File: config.mk
export PLATFORM = asap7
export DESIGN_NAME = toggle_req_responder
export DESIGN_NICKNAME = d
export VERILOG_FILES = /design/src/rtl/toggle_req_responder.sv
export SDC_FILE = /design/constraint.sdc
export NUM_CORES = 1
export LEC_CHECK = 0
export BUFFER_PORTS_ARGS = -buffer_cell BUFx4_ASAP7_75t_R
export CORE_AREA = 1 1 7.4 7
export CORNER = BC
export CTS_CLUSTER_DIAMETER = 50
export DETAILED_ROUTE_END_ITERATION = 10
export DIE_AREA = 0 0 8.4 8
export PLACE_DENSITY = 0.77
export SLEW_MARGIN = 20
export SYNTH_ARGS = -nofsm -noshare
export SYNTH_HDL_FRONTEND = slang
export SYNTH_SLANG_ARGS = --single-unit
File: constraint.sdc
# times in ps, capacitances in fF
create_clock -name clk -period 175 [get_ports clk]
set_input_delay 17.5 -clock clk [delete_from_list [all_inputs] [get_ports clk]]
set_output_delay 17.5 -clock clk [all_outputs]
set_load 5 [all_outputs]
File: src/rtl/toggle_req_responder.sv
// Responder side of a two-phase toggle req/ack link.
// Synchronizes req_tog, presents each event on valid/ready, acks on completion.
module toggle_req_responder #(
  parameter int DATA_W      = 8,
  parameter int SYNC_STAGES = 2,
  parameter int CNT_W       = 8
) (
  input  logic              clk,
  input  logic              reset,
  input  logic              req_tog,
  input  logic [DATA_W-1:0] req_data,
  output logic              evt_valid,
  output logic [DATA_W-1:0] evt_data,
  input  logic              evt_ready,
  output logic              ack_tog,
  output logic [CNT_W-1:0]  evt_count,
  output logic              proto_err,
  input  logic              err_clr
);

  typedef enum logic {
    IDLE,
    HOLD
  } state_e;

  localparam logic [CNT_W-1:0] CNT_MAX = '1;

  state_e                 state_q, state_d;
  logic [SYNC_STAGES-1:0] sync_q, sync_d;
  logic                   req_seen_q, req_seen_d;
  logic                   evt_valid_q, evt_valid_d;
  logic [DATA_W-1:0]      evt_data_q, evt_data_d;
  logic                   ack_tog_q, ack_tog_d;
  logic [CNT_W-1:0]       evt_count_q, evt_count_d;
  logic                   proto_err_q, proto_err_d;

  logic req_sync;
  logic toggle_det;
  logic viol;

  assign req_sync   = sync_q[SYNC_STAGES-1];
  assign toggle_det = req_sync ^ req_seen_q;

  always_comb begin
    sync_d[0] = req_tog;
    for (int i = 1; i < SYNC_STAGES; i++) begin
      sync_d[i] = sync_q[i-1];
    end
  end

  always_comb begin
    state_d     = state_q;
    req_seen_d  = req_seen_q;
    evt_valid_d = evt_valid_q;
    evt_data_d  = evt_data_q;
    ack_tog_d   = ack_tog_q;
    evt_count_d = evt_count_q;
    viol        = 1'b0;
    unique case (state_q)
      IDLE: begin
        if (toggle_det) begin
          evt_data_d  = req_data;
          req_seen_d  = req_sync;
          evt_valid_d = 1'b1;
          state_d     = HOLD;
        end
      end
      HOLD: begin
        if (evt_valid_q && evt_ready) begin
          evt_valid_d = 1'b0;
          ack_tog_d   = ~ack_tog_q;
          if (evt_count_q != CNT_MAX) begin
            evt_count_d = evt_count_q + 1'b1;
          end
          state_d = IDLE;
        end
        // a second toggle while pending is dropped, only flagged
        if (toggle_det) begin
          viol       = 1'b1;
          req_seen_d = req_sync;
        end
      end
      default: state_d = IDLE;
    endcase
    proto_err_d = (proto_err_q & ~err_clr) | viol;
  end

  always_ff @(posedge clk) begin
    if (reset) begin
      state_q     <= IDLE;
      sync_q      <= '0;
      req_seen_q  <= 1'b0;
      evt_valid_q <= 1'b0;
      evt_data_q  <= '0;
      ack_tog_q   <= 1'b0;
      evt_count_q <= '0;
      proto_err_q <= 1'b0;
    end else begin
      state_q     <= state_d;
      sync_q      <= sync_d;
      req_seen_q  <= req_seen_d;
      evt_valid_q <= evt_valid_d;
      evt_data_q  <= evt_data_d;
      ack_tog_q   <= ack_tog_d;
      evt_count_q <= evt_count_d;
      proto_err_q <= proto_err_d;
    end
  end

  assign evt_valid = evt_valid_q;
  assign evt_data  = evt_data_q;
  assign ack_tog   = ack_tog_q;
  assign evt_count = evt_count_q;
  assign proto_err = proto_err_q;

endmodule

==> results of run 1 <==
worst max path at each step:
stage / start / end / cells after the start
6_report: evt_count[2] / evt_count[5] / 4
5_1_grt: evt_count[2] / evt_count[5] / 4
4_1_cts: evt_count[2] / evt_count[5] / 4
3_5_place_dp: evt_count[2] / evt_count[5] / 4
3_3_place_gp: evt_count[2] / evt_count[5] / 4
2_1_floorplan: evt_count[3] / evt_count[5] / 4
state kept, by name, indices dropped and copies added (netlist names):
signal	flops
evt_count	8
req_seen_q	1
ack_tog	1
state_q	1
evt_data	8
evt_valid	1
sync_q	2
proto_err	1
worst max-delay path: stages, from the launching register on:
cell,delay [ps]
DFFHQNx1,52
OR4x1,30
OR5x1,40
OR4x1,30
NAND2x1,8
final cells by class:
class,count,area (µm²),share of cell area
well taps,42,1.22,0.0625
multi-input cells,58,6.12,0.313
clock buffers,4,0.656,0.0335
repair buffers,40,3.91,0.200
inverters,22,0.962,0.0491
flip-flops and latches,23,6.71,0.343
power by group through the flow:
stage                     clock [mW]  sequential, mW  combinational, mW
after floorplan                    0           0.221             0.0394
after global placement             0           0.223             0.0588
after detailed placement           0           0.223             0.0593
after CTS                      0.168           0.216             0.0609
after global routing           0.174           0.216             0.0630
final                          0.168           0.216             0.0606
cell usage in the layout, fill, tap and decap left out:
cell / n
OR3x1: 1
OR5x1: 2
AND2x2: 4
XNOR2x2: 2
AND5x1: 2
OR4x1: 6
BUFx4: 31
AND4x1: 1
OA21x2: 1
DFFHQNx1: 23
BUFx2: 6
OR2x2: 1
BUFx3: 6
AOI21x1: 3
NAND2x1: 9
OAI22x1: 1
NOR2x1: 6
BUFx24: 1
AOI211x1: 2
INVx1: 22
OA211x2: 11
OAI21x1: 1
AO21x1: 5
layer usage:
layer,track usage,wire [µm],vias up
M7,0,0,-
M2,0.117,98,526
M4,0.0390,48,13
M1,-,-,439
M3,0.0988,119,92
M5,0.0144,7,0
M6,0,0,0
cells by family (layout without fill, tap and decap cells):
family,count (synthesis),after routing,synth area share
and+or+nand+nor,32,32,0.213
buffers and inverters,27,66,0.0965
AOI/OAI and AO/OA,24,24,0.196
DFF,23,23,0.472
xor gates and xnor gates,2,2,0.0226
through the flow:
stage	cells	utilization
2_1_floorplan	108	-
3_3_place_gp	182	0.518
3_5_place_dp	182	0.518
4_1_cts	189	0.542
5_1_grt	189	0.542
6_report	189	0.542
timing repair:
item,4_1_cts,5_1_grt
endpoints found under the setup margin,0,0
endpoints found under the hold margin,7,0
hold buffers,3,0
==> out/results.ini, run 1 <==
[outcome]
status = completed

[worst_setup_path]
reg2reg_from = evt_count[2]
worstPathMaxFanout = 5
worstPathArrival_ps = 199
r2r-end = evt_count[5]
reg2reg_depth = 4
end_kind = register
critPathLaunchType = register
critPathKind = reg2reg
reg2reg_slack_ps = 7
required_ps = 206

[layout]
drive_gt1_frac = 0.429
post-route-cell-area_um2 = 19.6
fillers = 179
nets = 161
areaGrowthSynthToFinish_pct = 37.9
diodes = 0

[cts]
insertion_delay_ps = 37
numCtsBuffers = 3
clock_tree.root_cell = BUFx2
cts_tree = built
clk_pin_slew_ps = 33
ctsResizeCount = 0
clkSinkCount = 23
cts_setup_buffers = 0
clockBufferDepth = 2
htreeDepth = 1

[timing]
period_needed_ps = 168
skew_ps = 3.73
fmax_mhz = 5940
drv_slew = 0
whs_ps = 2.20
rsz0062_at_grt = false
period_share = 0.961
worst_slew_pin_slew_ps = 54.0
hold_viol = 0
slew_headroom = 0.831
setup_violations = 0
setup_tns_ps = 0
setup_ws_ps = 6.75

[pwr]
p_sw_frac = 0.235
p_leak_nw = 12.4
clockPowerShare = 0.377
power_density_mw_per_mm2 = 22700
intPower_mw = 0.340
finalPower_mw = 0.444
p_seq_frac = 0.486
irDropWorstVdd_uv = 5920
p_comb_frac = 0.136
p_sw_mw = 0.104

[logic_synthesis]
ys_ff_latch = 23
syn_nets = 121
seq_area_frac_synth = 0.472
synthMostInstantiatedCell = DFFHQNx1
synth-async-reset-ratio = 0
avgSynthCellArea_um2 = 0.131
syn-instance-count = 108
synth_top_area_frac = 0.472
netlist_top_cells_count = DFFHQNx1, INVx1, OA211x2
syn-cell-area_um2 = 14.2
ys.flop_type = DFFHQNx1
yosys-top-cells-area = DFFHQNx1, OA211x2, INVx1
yosys_warnings = 1
synth.distinct_cells = 21
synth_top_area_cell = DFFHQNx1

[hold_path]
hold_depth = 2
hp-start = req_data[7]
hold_path.class = in2reg
whs_endpoint = evt_data[7]

[routing]
num_vias = 1070
ant_nets = 0
viasPerCell = 5.66
wire_per_inst_um = 1.45
wl_um = 274
drt_iter0_drc = 8
drtPass1Iterations = 2
drcViolationCount = 0

[flow_run]
cap_violations = 0

[floorplan]
io_pins = 32
die_w_um = 8.40
rows = 21
die_h_um = 8
start_util = 0.393
die-area_um2 = 67.2
core_um2 = 36.1

[global_route]
grt_usage = 0.0542
grt_max_degree = 18
overflow = 0
grt_first_pass_wirelength_um = 474
grt_pass1_vias = 1082

[placement]
hpwlAfterDp_um = 211
portBuffers = 31
placed_cell_area_um2 = 18.7
place_ws_ps = 7.71
globalplace.congestion = 0.512

(Power assumes the default switching activity.)
==> run 2, diff against run 1 <==
- BUFFER_PORTS_ARGS: -buffer_cell BUFx4_ASAP7_75t_R -> -buffer_cell BUFx2_ASAP7_75t_R
==> out/results.ini, run 2 (synthesis gave the netlist of run 1 again) <==
[global_route]
grt_usage = 0.0506
grt_max_degree = 18
grt_pass1_vias = 1098
grt_first_pass_wirelength_um = 452
overflow = 0

[floorplan]
start_util = 0.393
die_h_um = 8
die_w_um = 8.40
core_um2 = 36.1
die-area_um2 = 67.2
rows = 21
io_pins = 32

[placement]
hpwlAfterDp_um = 208
portBuffers = 31
globalplace.congestion = 0.502
post-place-cells = 182
placed_cell_area_um2 = 17.8
place_ws_ps = 8.85

[layout]
areaGrowthSynthToFinish_pct = 35.1
post-route-cell-area_um2 = 19.2
nets = 168
final_common_cell = BUFx2
post_layout_nonfiller_instances = 196
diodes = 0
drive_gt1_frac = 0.455
utilization = 0.531
final_cell_mix = BUFx2, DFFHQNx1, INVx1
fillers = 193

[timing]
setup_ws_ps = 9.17
period_share = 0.948
setup_tns_ps = 0
hold_viol = 0
slew_headroom = 0.808
worst_slew_pin_slew_ps = 61.6
period_needed_ps = 166
drv_slew = 0
rsz0062_at_grt = false
fmax_mhz = 6030
setup_violations = 0
whs_ps = 1.54
skew_ps = 2.61

[worst_setup_path]
reg2reg_from = evt_count[2]
critPathLaunchType = register
worstPathArrival_ps = 196
required_ps = 205
end_kind = register
critPathKind = reg2reg
reg2reg_depth = 4
reg2reg_slack_ps = 9
worstPathMaxFanout = 5
r2r-end = evt_count[5]

[cts]
clock_tree.root_cell = BUFx2
insertion_delay_ps = 36
clkSinkCount = 23
ctsResizeCount = 0
htreeDepth = 1
clockBufferDepth = 2
cts-hold-fix-buffers = 10
clk_pin_slew_ps = 31
cts_setup_buffers = 0
numCtsBuffers = 3
cts_tree = built

[pwr]
finalPower_mw = 0.438
p_seq_frac = 0.493
power_density_mw_per_mm2 = 22800
p_leak_nw = 11.6
irDropWorstVdd_uv = 6030
p_sw_mw = 0.103
clockPowerShare = 0.379
p_sw_frac = 0.236
p_comb_frac = 0.128
intPower_mw = 0.335

[routing]
num_vias = 1074
viasPerCell = 5.48
wl_m2_um = 104
ant_nets = 0
routed-wl-m3_um = 114
drtPass1Iterations = 2
wl_m4_um = 41
wl_um = 269
wire_per_inst_um = 1.37
drt_iter0_drc = 8
drcViolationCount = 0

[hold_path]
whs_endpoint = sync_q[0]
hold_depth = 3
hp-start = req_tog
hold_path.class = in2reg

[flow_run]
cap_violations = 0

[outcome]
status = completed

[run 2: final cells by class]
type                       count  area [µm²]  share of cell area
tap                           42        1.22              0.0638
clock buffer                   4       0.656              0.0342
timing repair buffer          47        3.51               0.183
multi-input combinational     58        6.12               0.319
sequential                    23        6.71               0.350
inverter                      22       0.962              0.0502
[run 2: routing by layer]
layer,global-route usage,share of wire,up-vias
M1,-,-,453
M2,0.108,0.39,543
M3,0.0932,0.42,66
M4,0.0390,0.15,12
M5,0.0106,0.026,0
M6,0,0,0
M7,0,0,-
[run 2: worst max path at each step]
stage	startpoint	end	cells after the start
floorplan	evt_count[3]	evt_count[5]	4
global placement	evt_count[2]	evt_count[5]	4
detailed placement	evt_count[2]	evt_count[5]	4
CTS	evt_count[2]	evt_count[5]	4
global route	evt_count[2]	evt_count[5]	4
finish	evt_count[2]	evt_count[5]	4
[run 2: power groups by stage]
| stage | clock network, mW | registers, mW | logic, mW |
|---|---|---|---|
| floorplan | 0 | 0.221 | 0.0394 |
| global placement | 0 | 0.223 | 0.0509 |
| detailed placement | 0 | 0.223 | 0.0514 |
| CTS | 0.167 | 0.216 | 0.0563 |
| global route | 0.172 | 0.216 | 0.0587 |
| finish | 0.166 | 0.216 | 0.0561 |
[run 2: worst max-delay path: stages (launching register included)]
cell and delay, ps:
DFFHQNx1 51, OR4x1 29, OR5x1 40, OR4x1 30
NAND2x1 9
==> run 3, diff against run 2 <==
- ABC_AREA: unset -> 1
- CORE_AREA: 1 1 7.4 7 -> 1 1 7 8.4
- DIE_AREA: 0 0 8.4 8 -> 0 0 8 9.4
- PLACE_DENSITY: 0.77 -> 0.73
- clock period: 175 -> 160 ps (I/O delays scaled with it)
==> out/results.ini, run 3 <==
[cts]
cts_tree = built
htreeDepth = 1
clk_pin_slew_ps = 30
clock_tree.root_cell = BUFx2
numCtsBuffers = 3
cts_setup_buffers = 0
clkSinkCount = 23
clockBufferDepth = 2
ctsResizeCount = 0
insertion_delay_ps = 36

[worst_setup_path]
cp_slowest_cell = DFFHQNx1
crit_path_cell_trace = NOR2x1, NAND2x2, OAI21x1, XOR2x1, NOR2x2
reg2reg_from = evt_count[2]
critical_path.startpoint = evt_count[2]
worst-path-buf-inv = 0
critPathKind = reg2reg
reg2reg_depth = 5
reg2reg_slack_ps = 7
end_kind = register
endpoint = evt_count[0]
r2r-end = evt_count[0]
worstPathArrival_ps = 180
critPathLaunchType = register
cp.depth = 5
worstPathMaxFanout = 5
slowest_delay_ps = 50
required_ps = 187
crit_family = flip-flops

[timing]
fmax_mhz = 6550
hold_viol = 0
whs_ps = 3.23
drv_slew = 0
slew_headroom = 0.787
period_share = 0.955
worst_slew_pin_slew_ps = 68.1
period_needed_ps = 153
setup_violations = 0
skew_ps = 3.37
setup_tns_ps = 0
rsz0062_at_grt = false

[pwr]
p_leak_nw = 12.4
irDropWorstVdd_uv = 4800
power_density_mw_per_mm2 = 20400

[logic_synthesis]
synthMostInstantiatedCell = DFFHQNx1
yosys-top-cells-area = DFFHQNx1, AOI21x1, OAI21x1
syn_nets = 135
avgSynthCellArea_um2 = 0.135
synth_top_area_cell = DFFHQNx1
syn-instance-count = 122
yosys_warnings = 1
synth-async-reset-ratio = 0
synth.distinct_cells = 24
ys.flop_type = DFFHQNx1
netlist_top_cells_count = DFFHQNx1, INVx1, AOI21x1
seq_area_frac_synth = 0.408
synth_top_area_frac = 0.408
ys_ff_latch = 23
syn-cell-area_um2 = 16.4

[layout]
nets = 184
post-route-cell-area_um2 = 21.7
final_cell_mix = BUFx2, DFFHQNx1, INVx1
final_common_cell = BUFx2
areaGrowthSynthToFinish_pct = 31.9
diodes = 0
fillers = 236
utilization = 0.501
drive_gt1_frac = 0.441

[global_route]
grt_usage = 0.0474
grt_pass1_vias = 1165
overflow = 0
grt_max_degree = 17
grt_first_pass_wirelength_um = 463

[floorplan]
die_w_um = 8
die_h_um = 9.40
rows = 27
core_um2 = 43.3
start_util = 0.379
io_pins = 32
die-area_um2 = 75.2

[routing]
drt_iter0_drc = 24
drtPass1Iterations = 2
viasPerCell = 4.96
wl_m2_um = 103
wl_um = 271
routed-wl-m3_um = 133
wl_m4_um = 25
ant_nets = 0
num_vias = 1112
wire_per_inst_um = 1.21
drcViolationCount = 0

[placement]
placed_cell_area_um2 = 20.5
hpwlAfterDp_um = 221
portBuffers = 31
globalplace.congestion = 0.491

[hold_path]
hold_path.class = in2reg

[flow_run]
cap_violations = 0

[outcome]
status = completed

[run 3: cell count changes after synthesis, moves of 4 or more]
cell     previous run  this run
OR4x1               6         0
OA211x2            11         2
INVx2               0         4
OAI21x1             1        13
AO21x1              5         0
AOI21x1             3        15
[run 3: cell families (layout without fill, tap and decap cells)]
family          count (synthesis)  count (layout)  share of synthesized area
simple gates                   34              34                      0.222
buf+inv                        27              75                     0.0905
flops                          23              23                      0.408
compound gates                 34              34                      0.240
xor+xnor                        4               4                     0.0399
[run 3: cell type report]
type	instances	area, µm²	share of cell area
repair buffers	47	3.57	0.165
inverters	24	1.14	0.0525
multi-input cells	72	8.24	0.380
clock buffers	4	0.452	0.0208
flip-flops and latches	23	6.71	0.309
well taps	54	1.57	0.0726
[run 3: stage by stage]
step / worst slack, ps / instances / power, mW
after floorplan: 12.4 / 122 / 0.289
after global placement: 11.3 / 210 / 0.309
after detailed placement: 8.08 / 210 / 0.310
after CTS: 7.09 / 223 / 0.446
after global routing: 0.985 / 224 / 0.455
final: 7.25 / 224 / 0.443
[run 3: worst min-delay path by stage]
| stage | end | depth (start not counted) | startpoint | slack, ps |
|---|---|---|---|---|
| 2_1_floorplan | sync_q[0] | 1 | req_tog | 18 |
| 3_5_place_dp | sync_q[0] | 2 | req_tog | 30 |
| 5_1_grt | evt_data[2] | 4 | req_data[2] | 2 |
| 6_report | evt_data[3] | 4 | req_data[3] | 3 |
| 3_3_place_gp | sync_q[0] | 2 | req_tog | 30 |
| 4_1_cts | sync_q[0] | 3 | req_tog | 0.8 |
[run 3: layer usage]
layer | part of all wire | vias to the layer above | global-route usage
M3 | 0.49 | 57 | 0.100
M5 | 0.033 | 0 | 0.0167
M2 | 0.38 | 569 | 0.0965
M7 | 0 | - | 0
M6 | 0 | 0 | 0
M1 | - | 474 | -
M4 | 0.092 | 12 | 0.0162
[run 3: what timing repair did]
item,4_1_cts,5_1_grt
endpoints found under the setup margin,0,0
hold buffers,9,1
endpoints found under the hold margin,9,1
[run 3: worst min-delay path, stage by stage]
cell and delay, ps:
BUFx2 11, BUFx2 13, OAI21x1 8, AOI21x1 6
[run 3: report_power, final]
group / switching, mW / internal [mW] / total, mW / leakage (nW)
Sequential: 0.00653 / 0.228 / 0.234 / 3.76
Combinational: 0.0412 / 0.0306 / 0.0719 / 8.23
Clock: 0.0687 / 0.0681 / 0.137 / 0.359
